**src/rtl/execute_div_mc.sv**
```systemverilog
// Multi-cycle restoring divider for the execute stage (div, divu, rem, remu).
// Optional macro DIV_FAST_PATH_EN retires trivial divisions straight from IDLE.
package execute_div_mc_pkg;
  localparam int PACK_XLEN = 32;
  localparam int PHY_W     = 6;
  localparam int ROB_W     = 7;

  typedef enum logic [1:0] {
    DIV_OP_DIV  = 2'd0,
    DIV_OP_DIVU = 2'd1,
    DIV_OP_REM  = 2'd2,
    DIV_OP_REMU = 2'd3
  } div_op_t;

  typedef struct packed {
    div_op_t div_op;
  } sub_op_t;

  typedef enum logic [3:0] {
    instruction_address_misaligned = 4'd0,
    instruction_access_fault       = 4'd1,
    illegal_instruction            = 4'd2,
    breakpoint                     = 4'd3,
    load_address_misaligned        = 4'd4,
    load_access_fault              = 4'd5,
    store_address_misaligned       = 4'd6,
    store_access_fault             = 4'd7
  } riscv_exception_t;

  typedef struct packed {
    logic                   enable;
    logic                   valid;
    logic [31:0]            pc;
    logic [31:0]            inst;
    sub_op_t                sub_op;
    logic                   rd_enable;
    logic                   need_rename;
    logic [PHY_W-1:0]       rd_phy;
    logic [PACK_XLEN-1:0]   src1_value;
    logic [PACK_XLEN-1:0]   src2_value;
    logic                   has_exception;
    riscv_exception_t       exception_id;
    logic [ROB_W-1:0]       rob_id;
  } issue_execute_pack_t;

  typedef struct packed {
    logic                   enable;
    logic                   valid;
    logic [31:0]            pc;
    logic [31:0]            inst;
    logic                   rd_enable;
    logic                   need_rename;
    logic [PHY_W-1:0]       rd_phy;
    logic [PACK_XLEN-1:0]   rd_value;
    logic                   has_exception;
    riscv_exception_t       exception_id;
    logic [ROB_W-1:0]       rob_id;
  } execute_wb_pack_t;

  typedef struct packed {
    logic                   enable;
    logic [PHY_W-1:0]       phy_id;
    logic [PACK_XLEN-1:0]   value;
  } execute_feedback_channel_t;

  typedef struct packed {
    logic enable;
    logic flush;
  } commit_feedback_pack_t;
endpackage

module execute_div_mc
  import execute_div_mc_pkg::*;
#(
  parameter int XLEN           = 32,
  parameter int BITS_PER_CYCLE = 1
) (
  input  logic                      clk,
  input  logic                      rst,
  input  issue_execute_pack_t       issue_div_fifo_data_out,
  input  logic                      issue_div_fifo_data_out_valid,
  output logic                      issue_div_fifo_pop,
  output execute_wb_pack_t          div_wb_port_data_in,
  output logic                      div_wb_port_we,
  output logic                      div_wb_port_flush,
  output execute_feedback_channel_t div_execute_channel_feedback_pack,
  input  commit_feedback_pack_t     commit_feedback_pack,
  output logic                      div_busy
);
  localparam int ITERS = XLEN / BITS_PER_CYCLE;
  localparam int CNT_W = $clog2(ITERS + 1);
  localparam logic [CNT_W-1:0] LAST_ITER = CNT_W'(ITERS - 1);
  localparam logic [CNT_W-1:0] CNT_ZERO  = {CNT_W{1'b0}};
  localparam logic [CNT_W-1:0] CNT_ONE   = {{(CNT_W-1){1'b0}}, 1'b1};
  localparam logic [XLEN-1:0]  ZERO_X    = {XLEN{1'b0}};
  localparam logic [XLEN-1:0]  ONES_X    = {XLEN{1'b1}};
  localparam logic [XLEN-1:0]  ONE_X     = {{(XLEN-1){1'b0}}, 1'b1};
  localparam logic [XLEN-1:0]  MIN_X     = {1'b1, {(XLEN-1){1'b0}}};

  typedef enum logic [1:0] {
    S_IDLE = 2'd0,
    S_CALC = 2'd1,
    S_DONE = 2'd2
  } state_t;

  function automatic logic [XLEN-1:0] negate(input logic [XLEN-1:0] v);
    return ~v + ONE_X;
  endfunction

  state_t              state_r;
  state_t              state_next_s;
  issue_execute_pack_t pack_r;
  logic [CNT_W-1:0]    cnt_r;
  logic [XLEN-1:0]     quo_r;
  logic [XLEN-1:0]     rem_r;
  logic [XLEN-1:0]     dvs_r;
  logic                bypass_r;
  logic                dz_r;
  logic                ovf_r;
  logic                neg_q_r;
  logic                neg_r_r;

  logic                commit_flush_s;
  logic                pop_s;
  logic                head_signed_s;
  logic                head_neg_a_s;
  logic                head_neg_b_s;
  logic [XLEN-1:0]     head_abs_a_s;
  logic [XLEN-1:0]     head_abs_b_s;
  logic                head_dz_s;
  logic                head_ovf_s;
  logic                head_bypass_s;
  logic                head_fast_s;
  logic [XLEN-1:0]     step_quo_s;
  logic [XLEN-1:0]     step_rem_s;
  logic [XLEN:0]       trial_s;
  logic                is_rem_s;
  logic [XLEN-1:0]     result_s;
  logic                done_live_s;

  // Decode the fifo head: operand magnitudes, special cases and the pop strobe.
  always_comb begin
    commit_flush_s = commit_feedback_pack.enable & commit_feedback_pack.flush;
    pop_s          = (state_r == S_IDLE) & issue_div_fifo_data_out_valid & ~commit_flush_s & ~rst;
    head_signed_s  = (issue_div_fifo_data_out.sub_op.div_op == DIV_OP_DIV) |
                     (issue_div_fifo_data_out.sub_op.div_op == DIV_OP_REM);
    head_neg_a_s   = head_signed_s & issue_div_fifo_data_out.src1_value[XLEN-1];
    head_neg_b_s   = head_signed_s & issue_div_fifo_data_out.src2_value[XLEN-1];
    head_abs_a_s   = head_neg_a_s ? negate(issue_div_fifo_data_out.src1_value)
                                  : issue_div_fifo_data_out.src1_value;
    head_abs_b_s   = head_neg_b_s ? negate(issue_div_fifo_data_out.src2_value)
                                  : issue_div_fifo_data_out.src2_value;
    head_dz_s      = (issue_div_fifo_data_out.src2_value == ZERO_X);
    head_ovf_s     = head_signed_s & (issue_div_fifo_data_out.src1_value == MIN_X) &
                     (issue_div_fifo_data_out.src2_value == ONES_X);
    head_bypass_s  = ~issue_div_fifo_data_out.enable | ~issue_div_fifo_data_out.valid |
                     issue_div_fifo_data_out.has_exception;
`ifdef DIV_FAST_PATH_EN
    head_fast_s    = head_dz_s | head_ovf_s | (head_abs_a_s < head_abs_b_s);
`else
    head_fast_s    = 1'b0;
`endif
  end

  // Restoring division: BITS_PER_CYCLE shift/compare/subtract steps per clock.
  always_comb begin
    step_quo_s = quo_r;
    step_rem_s = rem_r;
    trial_s    = {(XLEN+1){1'b0}};
    for (int i = 0; i < BITS_PER_CYCLE; i++) begin
      trial_s    = {step_rem_s, step_quo_s[XLEN-1]};
      step_quo_s = {step_quo_s[XLEN-2:0], 1'b0};
      if (trial_s >= {1'b0, dvs_r}) begin
        trial_s       = trial_s - {1'b0, dvs_r};
        step_quo_s[0] = 1'b1;
      end else begin
        step_quo_s[0] = 1'b0;
      end
      step_rem_s = trial_s[XLEN-1:0];
    end
  end

  // State register.
  always_ff @(posedge clk or posedge rst) begin
    if (rst) begin
      state_r <= S_IDLE;
    end else begin
      state_r <= state_next_s;
    end
  end

  // Next-state logic; a commit flush overrides everything.
  always_comb begin
    state_next_s = state_r;
    if (commit_flush_s) begin
      state_next_s = S_IDLE;
    end else begin
      case (state_r)
        S_IDLE: begin
          if (pop_s) begin
            state_next_s = (head_bypass_s | head_fast_s) ? S_DONE : S_CALC;
          end else begin
            state_next_s = S_IDLE;
          end
        end
        S_CALC:  state_next_s = (cnt_r == LAST_ITER) ? S_DONE : S_CALC;
        S_DONE:  state_next_s = S_IDLE;
        default: state_next_s = S_IDLE;
      endcase
    end
  end

  // Operand latch on pop and iteration update while calculating.
  always_ff @(posedge clk or posedge rst) begin
    if (rst) begin
      pack_r   <= '0;
      cnt_r    <= CNT_ZERO;
      quo_r    <= ZERO_X;
      rem_r    <= ZERO_X;
      dvs_r    <= ZERO_X;
      bypass_r <= 1'b0;
      dz_r     <= 1'b0;
      ovf_r    <= 1'b0;
      neg_q_r  <= 1'b0;
      neg_r_r  <= 1'b0;
    end else if (pop_s) begin
      pack_r   <= issue_div_fifo_data_out;
      cnt_r    <= CNT_ZERO;
      bypass_r <= head_bypass_s;
      dz_r     <= head_dz_s;
      ovf_r    <= head_ovf_s;
      neg_q_r  <= head_neg_a_s ^ head_neg_b_s;
      neg_r_r  <= head_neg_a_s;
      dvs_r    <= head_abs_b_s;
      // Fast path leaves quotient 0 and the dividend magnitude as remainder.
      if (head_bypass_s) begin
        quo_r <= ZERO_X;
        rem_r <= ZERO_X;
      end else if (head_fast_s) begin
        quo_r <= ZERO_X;
        rem_r <= head_abs_a_s;
      end else begin
        quo_r <= head_abs_a_s;
        rem_r <= ZERO_X;
      end
    end else if (state_r == S_CALC) begin
      quo_r <= step_quo_s;
      rem_r <= step_rem_s;
      cnt_r <= cnt_r + CNT_ONE;
    end else begin
      cnt_r <= cnt_r;
    end
  end

  // Final result with sign correction and the divide-by-zero / overflow rules.
  always_comb begin
    is_rem_s = (pack_r.sub_op.div_op == DIV_OP_REM) | (pack_r.sub_op.div_op == DIV_OP_REMU);
    result_s = ZERO_X;
    if (bypass_r) begin
      result_s = ZERO_X;
    end else if (dz_r) begin
      result_s = is_rem_s ? pack_r.src1_value : ONES_X;
    end else if (ovf_r) begin
      result_s = is_rem_s ? ZERO_X : pack_r.src1_value;
    end else if (is_rem_s) begin
      result_s = neg_r_r ? negate(rem_r) : rem_r;
    end else begin
      result_s = neg_q_r ? negate(quo_r) : quo_r;
    end
  end

  // Outputs: writeback and bypass are live only in an unflushed DONE cycle.
  always_comb begin
    done_live_s        = (state_r == S_DONE) & ~commit_flush_s;
    issue_div_fifo_pop = pop_s;
    div_wb_port_we     = done_live_s;
    div_wb_port_flush  = commit_flush_s;
    div_busy           = (state_r != S_IDLE);

    div_wb_port_data_in               = '0;
    div_wb_port_data_in.enable        = done_live_s & pack_r.enable;
    div_wb_port_data_in.valid         = pack_r.valid;
    div_wb_port_data_in.pc            = pack_r.pc;
    div_wb_port_data_in.inst          = pack_r.inst;
    div_wb_port_data_in.rd_enable     = pack_r.rd_enable;
    div_wb_port_data_in.need_rename   = pack_r.need_rename;
    div_wb_port_data_in.rd_phy        = pack_r.rd_phy;
    div_wb_port_data_in.rd_value      = result_s;
    div_wb_port_data_in.has_exception = pack_r.has_exception;
    div_wb_port_data_in.exception_id  = pack_r.exception_id;
    div_wb_port_data_in.rob_id        = pack_r.rob_id;

    div_execute_channel_feedback_pack        = '0;
    div_execute_channel_feedback_pack.enable = done_live_s & pack_r.valid & pack_r.rd_enable &
                                               pack_r.need_rename & ~pack_r.has_exception;
    div_execute_channel_feedback_pack.phy_id = pack_r.rd_phy;
    div_execute_channel_feedback_pack.value  = result_s;
  end
endmodule

```
**config.mk**
```make
export PLATFORM = asap7
export DESIGN_NAME = execute_div_mc
export DESIGN_NICKNAME = d
export VERILOG_FILES = /design/src/rtl/execute_div_mc.sv
export SDC_FILE = /design/constraint.sdc
export NUM_CORES = 1
export LEC_CHECK = 0
export BUFFER_PORTS_ARGS = -buffer_cell BUFx2_ASAP7_75t_R
export CAP_MARGIN = 20
export CORE_ASPECT_RATIO = 1.75
export CORE_MARGIN = 2
export CORE_UTILIZATION = 40
export CORNER = WC
export DETAILED_ROUTE_END_ITERATION = 8
export SYNTH_ARGS = -nofsm -noshare
export SYNTH_HDL_FRONTEND = slang
export SYNTH_SLANG_ARGS = --single-unit
```
**constraint.sdc**
```tcl
# times in ps, capacitances in fF
create_clock -name clk -period 2380 [get_ports clk]
set_clock_uncertainty 15 [all_clocks]
set_input_delay 119 -clock clk [delete_from_list [all_inputs] [get_ports clk]]
set_output_delay 119 -clock clk [all_outputs]
set_load 5 [all_outputs]
```
==> impl_metrics.sql, run 1 <==
INSERT INTO impl_metrics (metric_group, metric, value, unit) VALUES
('routing', 'wl_per_cell', '2.75', 'um'),
('clock_tree', 'cts_post_setup_buffers_inserted', '0', ''),
('timing', 'worst_slew_pin_slew', '362', 'ps'),
('routing', 'route.final.wire_length', '7320', 'um'),
('critical_path', 'worst_setup_path_end_kind', 'primary output', ''),
('clock_tree', 'cts_max_path_buffers', '3', ''),
('clock_tree', 'clock-root-buffer', 'BUFx8_ASAP7_75t_R', ''),
('synth', 'ys_seq_area_share', '32.4', '%'),
('routing', 'total_vias_in_the_final_route', '20200', ''),
('placed_design', 'dpl.hpwl', '5800', 'um'),
('routing', 'drtPass1Iterations', '4', ''),
('power_and_ir_drop', 'switching_power', '115', 'uW'),
('floorplan', 'fp.dieW', '23.5', 'um'),
('floorplan', 'floorplan.io_pins', '318', ''),
('critical_path', 'worst-path-max-fanout', '8', ''),
('routing', 'detailroute.wirelength.m3', '3810', 'um'),
('routing', 'drc', '0', ''),
('routing', 'drtAntennaViolNets', '0', ''),
('synth', 'synthArstFlopShare', '100', '%'),
('placed_design', 'place.gp.congestion', '0.590', ''),
('power_and_ir_drop', 'pwr-share-comb', '41.8', '%'),
('timing', 'final_number_of_max_transition_violations', '39', ''),
('final_layout', 'multi_input_area', '152', 'sq um'),
('routing', 'wl_m2', '2440', 'um'),
('timing', 'fin_tns_setup', '0', 'ps'),
('run_status', 'violated_checks', 'slew limit', ''),
('timing', 'fin_crit_sh', '41.0', '%'),
('placed_design', 'placement.io_buffers', '317', ''),
('flow_run', 'drv.max_cap_violation_count', '0', ''),
('timing', 'final-hold-violation-count', '0', ''),
('final_layout', 'final_common_cell', 'BUFx2_ASAP7_75t_R', ''),
('synth', 'ys_types', '48', ''),
('clock_tree', 'clkSinkCount', '228', ''),
('critical_path', 'timing.critical_path.required', '2246', 'ps'),
('final_layout', 'antenna_cells', '0', ''),
('final_layout', 'final-seq-area', '86.4', 'sq um'),
('final_layout', 'layout_common_cells', 'BUFx2_ASAP7_75t_R, OA21x2_ASAP7_75t_R, DFFASRHQNx1_ASAP7_75t_R, TIEHIx1_ASAP7_75t_R, INVx1_ASAP7_75t_R', ''),
('final_layout', 'drive_above_1_share', '44.5', '%'),
('grt', 'grtUsageTotal', '9.37', '%'),
('power_and_ir_drop', 'clockPowerShare', '21.9', '%'),
('critical_path', 'start_kind', 'register', ''),
('final_layout', 'fillers', '3461', ''),
('grt', 'global_route_wire_length_before_repair', '10800', 'um'),
('grt', 'grt_start_max_net_pins', '96', ''),
('power_and_ir_drop', 'switching_share', '36.8', '%'),
('placed_design', 'place_ws', '1462', 'ps'),
('grt', 'grt_pass1_vias', '18300', ''),
('clock_tree', 'hold_buffers', '0', ''),
('routing', 'avgViaCountPerCell', '7.61', ''),
('synth', 'syn-instance-count', '2087', ''),
('timing', 'fmaxAchievable', '1.03', 'GHz'),
('min_path', 'worst_hold_path_type', 'input pin to asynchronous set/reset pin', ''),
('timing', 'rsz0062_at_grt', 'no', ''),
('floorplan', 'initial_utilization', '40.6', '%'),
('power_and_ir_drop', 'leakage', '3.37', 'uW'),
('power_and_ir_drop', 'power_frac_seq', '36.3', '%'),
('routing', 'initial_drt_markers', '436', ''),
('power_and_ir_drop', 'cellPowerDensity', '1060', 'nW/um^2'),
('synth', 'postSynthAreaPerCell', '0.128', 'sq um'),
('final_layout', 'num-nets-final', '2557', ''),
('floorplan', 'floorplan.die_area', '897', 'sq um'),
('clock_tree', 'clk_pin_slew', '23', 'ps'),
('final_layout', 'finish.instance_area', '295', 'sq um'),
('floorplan', 'floorplan.rows', '125', ''),
('routing', 'detailroute.wirelength.m4', '705', 'um'),
('placed_design', 'detailed_place.area', '289', 'sq um'),
('floorplan', 'core_area', '656', 'sq um'),
('run_status', 'outcome', 'finished, violations left', ''),
('synth', 'yosys_register_bits', '228', ''),
('clock_tree', 'cts_resized', '0', ''),
('timing', 'setup_viol', '0', '');
## layer usage
layer | GRT usage, % | vias up | share of wire (%)
M6 | 0 | 0 | 0
M2 | 18.4 | 11400 | 33
M5 | 2.77 | 2 | 5.0
M1 | - | 7436 | -
M7 | 0 | - | 0
M4 | 3.04 | 216 | 9.6
M3 | 21.1 | 1154 | 52
## flip-flops by register name, indices dropped and copies added (netlist names)
name	cells
ovf_r	1
dz_r	1
dvs_r	32
pack_r	34
neg_q_r	1
div_execute_channel_feedback_pack	6
rem_r	32
div_wb_port_data_in	79
state_r	2
bypass_r	1
cnt_r	6
neg_r_r	1
quo_r	32
## per-stage QoR
step | total power [uW] | cells | utilization (%) | hold WS (ps)
floorplan | 228 | 2314 | - | 81.8
global placement | 244 | 2632 | 44.1 | 88.6
detailed placement | 245 | 2632 | 44.1 | 88.6
CTS | 313 | 2656 | 44.9 | 9.89
global route | 322 | 2657 | 45.0 | 10.1
finish | 312 | 2657 | 45.0 | 9.85
## cells by family after synthesis
logic type,after synthesis,synth area share [%]
simple gates,583,19.8
other cells,1,0.0164
buf+inv,460,10.6
compound gates,642,26.8
fa+ha+maj,7,0.372
xor+xnor,166,10.0
flops,228,32.4
## worst paths after layout
kind	from	endpoint	slack, ps	cells past startpoint
min in group clk	issue_div_fifo_data_out[151]	pack_r[151]$_DFFE_PP0P_	19	2
max in group asynchronous	rst	quo_r[27]$_DFFE_PP0P_	1872	5
hold reg to reg	dvs_r[1]$_DFFE_PP0P_	dvs_r[1]$_DFFE_PP0P_	89	1
hold / removal	rst	div_wb_port_data_in[94]$_DFFE_PP0P_	10	2
setup / recovery	quo_r[0]$_DFFE_PP0P_	div_wb_port_data_in[43]	1405	10
setup reg to reg	state_r[1]$_DFF_PP0_	quo_r[21]$_DFFE_PP0P_	1475	8
## power groups by stage
stage	Sequential, uW	Combinational, uW	Clock [uW]
2_1_floorplan	110	118	0
3_3_place_gp	114	130	0
3_5_place_dp	115	130	0
4_1_cts	113	131	69.3
5_1_grt	114	136	71.8
6_report	113	130	68.3
## area by class of cell
type	count	area share, %
Clock buffer	23	1.85
Clock inverter	1	0.0247
Inverter	191	2.87
Multi-Input combinational cell	1398	51.5
Sequential cell	228	29.3
Tap cell	250	2.47
Tie cell	228	3.38
Timing Repair Buffer	338	8.62
## synth_stat cells (2+ instances only)
master	instances	area [sq um]
AND5x1_ASAP7_75t_R	14	1.63
OA21x2_ASAP7_75t_R	249	25.4
OR5x2_ASAP7_75t_R	2	0.262
OA211x2_ASAP7_75t_R	39	4.55
AO31x2_ASAP7_75t_R	11	2.57
AOI211x1_ASAP7_75t_R	6	1.05
AO32x1_ASAP7_75t_R	48	5.60
BUFx4f_ASAP7_75t_R	2	0.233
NAND2x1_ASAP7_75t_R	110	9.62
AO21x1_ASAP7_75t_R	146	12.8
AND4x1_ASAP7_75t_R	47	4.80
DFFASRHQNx1_ASAP7_75t_R	228	86.4
NOR2x1_ASAP7_75t_R	26	2.27
AND2x2_ASAP7_75t_R	88	7.70
XNOR2x1_ASAP7_75t_R	5	0.875
AOI221x1_ASAP7_75t_R	2	0.408
MAJx2_ASAP7_75t_R	6	0.787
AOI22x1_ASAP7_75t_R	4	0.583
OAI22x1_ASAP7_75t_R	4	0.583
OR2x2_ASAP7_75t_R	125	10.9
BUFx3_ASAP7_75t_R	2	0.175
OR4x1_ASAP7_75t_R	13	1.33
AO211x2_ASAP7_75t_R	2	0.467
OR5x1_ASAP7_75t_R	7	0.816
AO221x1_ASAP7_75t_R	16	2.33
OR3x1_ASAP7_75t_R	66	5.77
AOI21x1_ASAP7_75t_R	32	3.73
INVx1_ASAP7_75t_R	191	8.35
OAI21x1_ASAP7_75t_R	48	5.60
AO22x1_ASAP7_75t_R	14	1.84
OA222x2_ASAP7_75t_R	9	1.57
BUFx2_ASAP7_75t_R	264	19.2
XNOR2x2_ASAP7_75t_R	130	20.8
NAND3x1_ASAP7_75t_R	3	0.481
OA31x2_ASAP7_75t_R	7	1.53
AND3x1_ASAP7_75t_R	79	6.91
XOR2x2_ASAP7_75t_R	31	4.97
## critical path, cell delays in order (launching register included)
cell	delay, ps
DFFASRHQNx1_ASAP7_75t_R	129
AND5x1_ASAP7_75t_R	96
AND3x1_ASAP7_75t_R	74
AND4x1_ASAP7_75t_R	82
AND5x1_ASAP7_75t_R	75
AO21x1_ASAP7_75t_R	38
XNOR2x2_ASAP7_75t_R	55
AO21x1_ASAP7_75t_R	33
AO32x1_ASAP7_75t_R	48
OA21x2_ASAP7_75t_R	42
BUFx2_ASAP7_75t_R	44
(Power assumes the default switching activity.)
==> inputs of run 2 (changes only) <==
==> constraint.sdc (replaced) <==
# times in ps, capacitances in fF
create_clock -name clk -period 990 [get_ports clk]
set_clock_uncertainty 15 [all_clocks]
set_input_delay 49.5 -clock clk [delete_from_list [all_inputs] [get_ports clk]]
set_output_delay 49.5 -clock clk [all_outputs]
set_load 5 [all_outputs]
==> run 2 against run 1 <==
Against the previous run: the flow now finishes without violations; sequential share of layout area is 1.9 points lower; sequential cell count is the same; first-iteration DRC count up 15%; cell count grew 11%; count of clock-buffer cells in the layout down 5.
==> impl_metrics.sql, run 2 (synthesis gave the netlist of run 1 again) <==
INSERT INTO impl_metrics (metric_group, metric, value, unit) VALUES
('routing', 'avgViaCountPerCell', '7.37', ''),
('min_path', 'worst_hold_path_type', 'input pin to register', ''),
('critical_path', 'worst_setup_path_end_kind', 'primary output', ''),
('final_layout', 'num-nets-final', '2845', ''),
('min_path', 'min_delay_path_depth', '3', ''),
('clock_tree', 'clock_latency', '124', 'ps'),
('clock_tree', 'cts_resized', '0', ''),
('clock_tree', 'hold_buffers', '284', ''),
('timing', 'final.min_clock_period', '900', 'ps'),
('floorplan', 'floorplan.io_pins', '318', ''),
('timing', 'worst_slew_pin_slew', '289', 'ps'),
('grt', 'grt_pass1_vias', '19800', ''),
('clock_tree', 'cts_max_path_buffers', '3', ''),
('placed_design', 'placement.io_buffers', '317', ''),
('power_and_ir_drop', 'power.ir.vdd_worst', '1.01', 'mV'),
('routing', 'drc', '0', ''),
('critical_path', 'worst-path-max-fanout', '8', ''),
('floorplan', 'initial_utilization', '40.6', '%'),
('final_layout', 'final_common_cell', 'BUFx2_ASAP7_75t_R', ''),
('final_layout', 'layout_common_cells', 'BUFx2_ASAP7_75t_R, OA21x2_ASAP7_75t_R, DFFASRHQNx1_ASAP7_75t_R, TIEHIx1_ASAP7_75t_R, INVx1_ASAP7_75t_R', ''),
('critical_path', 'critical_path_class', 'register to primary output', ''),
('clock_tree', 'htree_num_levels', '1', ''),
('clock_tree', 'clock-root-buffer', 'BUFx8_ASAP7_75t_R', ''),
('routing', 'route.final.wire_length', '7800', 'um'),
('clock_tree', 'clkSinkCount', '228', ''),
('routing', 'initial_drt_markers', '503', ''),
('critical_path', 'timing.critical_path.required', '926', 'ps'),
('routing', 'detailroute.wirelength.m3', '4220', 'um'),
('critical_path', 'start_kind', 'register', ''),
('grt', 'grtUsageTotal', '10.0', '%'),
('final_layout', 'multi_input_area', '152', 'sq um'),
('critical_path', 'crit_path_cell_trace', 'AND5x1, AND3x1, AND4x1, AND5x1, AO21x1, XNOR2x2, AO21x1, AO32x1, OA21x2, BUFx2', ''),
('clock_tree', 'cts_post_setup_buffers_inserted', '0', ''),
('min_path', 'holdCritStartpoint', 'issue_div_fifo_data_out[38]', ''),
('final_layout', 'drive_above_1_share', '50.4', '%'),
('placed_design', 'dpl.hpwl', '5860', 'um'),
('grt', 'grt_start_max_net_pins', '77', ''),
('run_status', 'outcome', 'completed', ''),
('critical_path', 'cell_depth_of_the_worst_setup_path', '10', ''),
('floorplan', 'core_area', '656', 'sq um'),
('routing', 'wl_per_cell', '2.65', 'um'),
('critical_path', 'setup.worst_path.end', 'div_wb_port_data_in[43]', ''),
('critical_path', 'startpoint', 'quo_r[0]$_DFFE_PP0P_', ''),
('critical_path', 'timing.critical_path.buf_inv', '1', ''),
('power_and_ir_drop', 'leakage', '3.63', 'uW'),
('final_layout', 'fillers', '3364', ''),
('timing', 'final.setup.worst_slack', '90.2', 'ps'),
('placed_design', 'place_ws', '229', 'ps'),
('critical_path', 'critical-path-max-stage-delay', '131', 'ps'),
('flow_run', 'drv.max_cap_violation_count', '0', ''),
('clock_tree', 'numCtsBuffers', '15', ''),
('grt', 'globalRouteOverflowTotal', '0', ''),
('floorplan', 'fp.dieW', '23.5', 'um'),
('placed_design', 'place.gp.congestion', '0.591', ''),
('timing', 'hold_slack', '2.98', 'ps'),
('floorplan', 'floorplan.die.height', '38.2', 'um'),
('routing', 'drtAntennaViolNets', '0', ''),
('floorplan', 'floorplan.rows', '125', ''),
('routing', 'drtPass1Iterations', '4', ''),
('timing', 'final_number_of_max_transition_violations', '0', ''),
('critical_path', 'cp_data_arrival_time', '835', 'ps'),
('routing', 'total_vias_in_the_final_route', '21700', ''),
('clock_tree', 'clk_pin_slew', '23', 'ps'),
('timing', 'setup_viol', '0', ''),
('final_layout', 'final_core_util', '48.1', '%'),
('timing', 'relSlewSlack', '9.82', '%'),
('critical_path', 'setup_slack_of_the_worst_register_to_register_path', '238', 'ps'),
('final_layout', 'p_r_area_growth_vs_syn', '18.5', '%'),
('final_layout', 'largest_register_ff_count', '79', ''),
('critical_path', 'critical-path-slowest-cell', 'DFFASRHQNx1_ASAP7_75t_R', ''),
('floorplan', 'floorplan.die_area', '897', 'sq um'),
('timing', 'final-hold-violation-count', '0', ''),
('timing', 'fin_tns_setup', '0', 'ps'),
('final_layout', 'antenna_cells', '0', ''),
('timing', 'rsz0062_at_grt', 'no', ''),
('routing', 'wl_m2', '2550', 'um'),
('timing', 'fin_crit_sh', '90.9', '%'),
('routing', 'detailroute.wirelength.m4', '685', 'um'),
('critical_path', 'critPathTopFamily', 'simple AND/OR/NAND/NOR gates', ''),
('grt', 'global_route_wire_length_before_repair', '11500', 'um'),
('clock_tree', 'tritoncts', 'built', ''),
('critical_path', 'timing.rr.end', 'rem_r[25]$_DFFE_PP0P_', ''),
('power_and_ir_drop', 'cellPowerDensity', '2420', 'nW/um^2'),
('critical_path', 'worst-r2r-cell-count', '10', ''),
('final_layout', 'final-seq-area', '86.4', 'sq um'),
('timing', 'fmaxAchievable', '1.11', 'GHz'),
('critical_path', 'r2r-start', 'rem_r[24]$_DFFE_PP0P_', '');
## run 2: cell types whose count changed in the layout (fill, tap and decap cells not counted), sizes merged
cell  before  now
BUF      361  643
INV      192  198
## run 2: area by class of cell
cell class | instances | area share [%]
Sequential cell | 228 | 27.4
Multi-Input combinational cell | 1398 | 48.1
Inverter | 191 | 2.71
Tie cell | 228 | 3.16
Timing Repair Buffer | 625 | 14.5
Clock inverter | 7 | 0.226
Clock buffer | 18 | 1.58
Tap cell | 250 | 2.31
## run 2: worst min-delay path by stage
stage | slack [ps] | end
after floorplan | 44 | dvs_r[30]$_DFFE_PP0P_
after global placement | 77 | pack_r[151]$_DFFE_PP0P_
after detailed placement | 77 | pack_r[151]$_DFFE_PP0P_
after CTS | 0.7 | pack_r[51]$_DFFE_PP0P_
after global routing | 0.3 | dvs_r[26]$_DFFE_PP0P_
final | 3 | dvs_r[26]$_DFFE_PP0P_
## run 2: through the flow
| stage | instances | total power (uW) | cell area (sq um) |
|---|---|---|---|
| 6_report | 2945 | 766 | 316 |
| 3_5_place_dp | 2635 | 584 | 289 |
| 2_1_floorplan | 2314 | 541 | 277 |
| 3_3_place_gp | 2635 | 582 | 289 |
| 4_1_cts | 2944 | 767 | 316 |
| 5_1_grt | 2945 | 791 | 316 |
## run 2: layer usage
| metal | global-route usage, % | vias up | share of wire [%] |
|---|---|---|---|
| M7 | 0 | - | 0 |
| M6 | 0 | 0 | 0 |
| M5 | 2.70 | 0 | 4.5 |
| M4 | 2.46 | 217 | 8.8 |
| M3 | 23.3 | 1360 | 54 |
| M2 | 19.5 | 12100 | 33 |
| M1 | - | 8012 | - |
## run 2: worst min-delay path: cells and delay by family
family,cells,cell delay (ps)
AO/OA/AOI/OAI,1,36
XOR/XNOR,1,45
buffers and inverters,1,31
## run 2: power breakdown
| part | total [uW] | internal (uW) | switching, uW |
|---|---|---|---|
| clock network | 168 | 86.3 | 81.3 |
| registers | 270 | 230 | 38.8 |
| logic | 328 | 157 | 168 |
==> inputs of run 3 (changes only) <==
--- a/config.mk
+++ b/config.mk
@@ -9,9 +9,12 @@
 export CAP_MARGIN = 20
 export CORE_ASPECT_RATIO = 1.75
 export CORE_MARGIN = 2
-export CORE_UTILIZATION = 40
+export CORE_UTILIZATION = 50
 export CORNER = WC
+export CTS_BUF_LIST = BUFx16f_ASAP7_75t_R
 export DETAILED_ROUTE_END_ITERATION = 8
+export GPL_TIMING_DRIVEN = 0
+export PLACE_DENSITY = 0.73
 export SYNTH_ARGS = -nofsm -noshare
 export SYNTH_HDL_FRONTEND = slang
 export SYNTH_SLANG_ARGS = --single-unit
==> run 3 against run 2 <==
Against the previous run: core utilization grew 13 points; fmax fell by 1.2%; combinational power is 9.1% higher; non-clock buffer count increased by 83; total power up 2.6%; setup slack got worse by 11 ps; critical path depth is 1 higher.
==> impl_metrics.sql, run 3 (synthesis gave the netlist of run 1 again) <==
INSERT INTO impl_metrics (metric_group, metric, value, unit) VALUES
('run_status', 'outcome', 'completed', ''),
('critical_path', 'cp_data_arrival_time', '846', 'ps'),
('floorplan', 'floorplan.rows', '112', ''),
('floorplan', 'floorplan.die_area', '741', 'sq um'),
('critical_path', 'crit_path_cell_trace', 'AND5x1, AND5x1, AO21x1, OA21x2, OA21x2, XNOR2x2, NAND2x1, OA211x2, OR3x1, BUFx2, BUFx2', ''),
('final_layout', 'antenna_cells', '0', ''),
('grt', 'grt_pass1_vias', '21000', ''),
('routing', 'route.final.wire_length', '8310', 'um'),
('clock_tree', 'htree_num_levels', '1', ''),
('power_and_ir_drop', 'leakage', '3.82', 'uW'),
('timing', 'fmaxAchievable', '1.10', 'GHz'),
('routing', 'wl_per_cell', '2.77', 'um'),
('grt', 'globalRouteOverflowTotal', '0', ''),
('final_layout', 'final-seq-area', '86.4', 'sq um'),
('routing', 'avgViaCountPerCell', '7.49', ''),
('timing', 'worst_slew_pin_slew', '192', 'ps'),
('final_layout', 'final_common_cell', 'BUFx2_ASAP7_75t_R', ''),
('routing', 'detailroute.wirelength.m3', '4430', 'um'),
('final_layout', 'p_r_area_growth_vs_syn', '20.5', '%'),
('power_and_ir_drop', 'power', '786', 'uW'),
('clock_tree', 'cts_max_path_buffers', '3', ''),
('critical_path', 'critical_path_class', 'register to primary output', ''),
('power_and_ir_drop', 'cellPowerDensity', '2450', 'nW/um^2'),
('grt', 'grtUsageTotal', '13.0', '%'),
('routing', 'drtPass1Iterations', '4', ''),
('clock_tree', 'clock_latency', '98', 'ps'),
('placed_design', 'placement.io_buffers', '317', ''),
('final_layout', 'multi_input_area', '152', 'sq um'),
('final_layout', 'layout_common_cells', 'BUFx2_ASAP7_75t_R, OA21x2_ASAP7_75t_R, DFFASRHQNx1_ASAP7_75t_R, TIEHIx1_ASAP7_75t_R, INVx1_ASAP7_75t_R', ''),
('timing', 'setup_viol', '0', ''),
('timing', 'final_number_of_max_transition_violations', '0', ''),
('critical_path', 'worst-path-max-fanout', '8', ''),
('routing', 'drc', '0', ''),
('routing', 'wl_m2', '2340', 'um'),
('final_layout', 'drive_above_1_share', '51.8', '%'),
('placed_design', 'dpl.hpwl', '6810', 'um'),
('critical_path', 'critical-path-max-stage-delay', '147', 'ps'),
('critical_path', 'start_kind', 'register', ''),
('timing', 'final-hold-violation-count', '0', ''),
('clock_tree', 'tritoncts', 'built', ''),
('final_layout', 'fillers', '2840', ''),
('timing', 'final.setup.worst_slack', '79.5', 'ps'),
('floorplan', 'floorplan.io_pins', '318', ''),
('routing', 'topRoutingLayerUsed', 'M7', ''),
('timing', 'fin_crit_sh', '92.0', '%'),
('clock_tree', 'clock-root-buffer', 'BUFx16f_ASAP7_75t_R', ''),
('timing', 'relSlewSlack', '39.9', '%'),
('critical_path', 'critical-path-slowest-cell', 'DFFASRHQNx1_ASAP7_75t_R', ''),
('final_layout', 'num-nets-final', '2927', ''),
('floorplan', 'fp.dieW', '21.5', 'um'),
('routing', 'detailroute.wirelength.m4', '874', 'um'),
('floorplan', 'core_area', '526', 'sq um'),
('timing', 'final.min_clock_period', '911', 'ps'),
('critical_path', 'timing.critical_path.required', '926', 'ps'),
('clock_tree', 'cts_post_setup_buffers_inserted', '0', ''),
('timing', 'fin_tns_setup', '0', 'ps'),
('placed_design', 'place_ws', '170', 'ps'),
('grt', 'grt_start_max_net_pins', '93', ''),
('critical_path', 'worst_setup_path_end_kind', 'primary output', ''),
('routing', 'drtAntennaViolNets', '0', ''),
('floorplan', 'floorplan.die.height', '34.5', 'um'),
('min_path', 'worst_hold_path_type', 'input pin to register', ''),
('flow_run', 'drv.max_cap_violation_count', '0', ''),
('clock_tree', 'numCtsBuffers', '14', ''),
('clock_tree', 'cts_resized', '0', ''),
('final_layout', 'largest_register_ff_count', '79', ''),
('clock_tree', 'clkSinkCount', '228', ''),
('clock_tree', 'clk_pin_slew', '24', 'ps'),
('power_and_ir_drop', 'power.ir.vdd_worst', '1.07', 'mV'),
('routing', 'initial_drt_markers', '401', ''),
('floorplan', 'initial_utilization', '50.7', '%'),
('timing', 'hold_slack', '3.66', 'ps'),
('timing', 'rsz0062_at_grt', 'no', ''),
('grt', 'global_route_wire_length_before_repair', '12000', 'um'),
('routing', 'total_vias_in_the_final_route', '22500', ''),
('placed_design', 'place.gp.congestion', '0.633', '');
## run 3: cell count changes in the layout (fill, tap and decap cells not counted), moves of 3 or more
cell and delta:
BUFx2_ASAP7_75t_R +86, BUFx5_ASAP7_75t_R -7, INVx4_ASAP7_75t_R -5, INVx2_ASAP7_75t_R +4, BUFx10_ASAP7_75t_R -3, BUFx16f_ASAP7_75t_R +3, BUFx8_ASAP7_75t_R -3, INVx1_ASAP7_75t_R +3
## run 3: worst paths after layout
kind	to	cells past startpoint	start	slack, ps
worst max-delay path	div_wb_port_data_in[41]	11	rem_r[0]$_DFFE_PP0P_	79
worst min-delay path	dvs_r[23]$_DFFE_PP0P_	4	issue_div_fifo_data_out[35]	4
worst max register to register	rem_r[25]$_DFFE_PP0P_	10	rem_r[27]$_DFFE_PP0P_	154
worst min register to register	div_wb_port_data_in[6]$_DFFE_PP0P_	2	div_wb_port_data_in[6]$_DFFE_PP0P_	90
max in group asynchronous	pack_r[69]$_DFFE_PP0P_	6	rst	688
min in group asynchronous	div_wb_port_data_in[89]$_DFFE_PP0P_	4	rst	11
## run 3: through the flow
step / utilization, % / std cells / instance area, sq um
after floorplan: - / 2314 / 277
after global placement: 58.2 / 2855 / 306
after detailed placement: 58.4 / 2857 / 307
after CTS: 61.1 / 3001 / 321
after global routing: 61.1 / 3001 / 321
final: 61.1 / 3001 / 321
## run 3: timing repair
item,CTS,global route
hold endpoints to repair,177,0
hold buffers,120,0
setup endpoints to repair,0,0
## run 3: metal layers
| layer | vias to the layer above | GRT usage (%) |
|---|---|---|
| M4 | 332 | 3.54 |
| M5 | 4 | 5.83 |
| M3 | 1733 | 30.1 |
| M7 | - | 0.375 |
| M6 | 4 | 0.0499 |
| M1 | 8176 | - |
| M2 | 12200 | 22.8 |
## run 3: worst max-delay path, delay by kind of cell, from the launching register on
family	cells	cell delay, ps
AOI/OAI and AO/OA	4	209
xor gates and xnor gates	1	35
buffers and inverters	2	74
DFF	1	147
and+or+nand+nor	4	280
## run 3: report_power, final
part           leakage [uW]  internal, uW  switching [uW]  total (uW)
clock                 0.113          83.8            77.8         162
sequential            0.555           230            34.7         266
combinational          3.15           173             183         358
total                  3.82           487             295         786
## run 3: area by class of cell
type,instances,area share [%]
timing repair buffer,439,10.2
multi-input combinational,1398,47.3
clock inverter,9,0.172
sequential,228,26.9
buffer,269,6.16
clock buffer,15,1.50
tap,224,2.03
inverter,191,2.65
tie,228,3.10
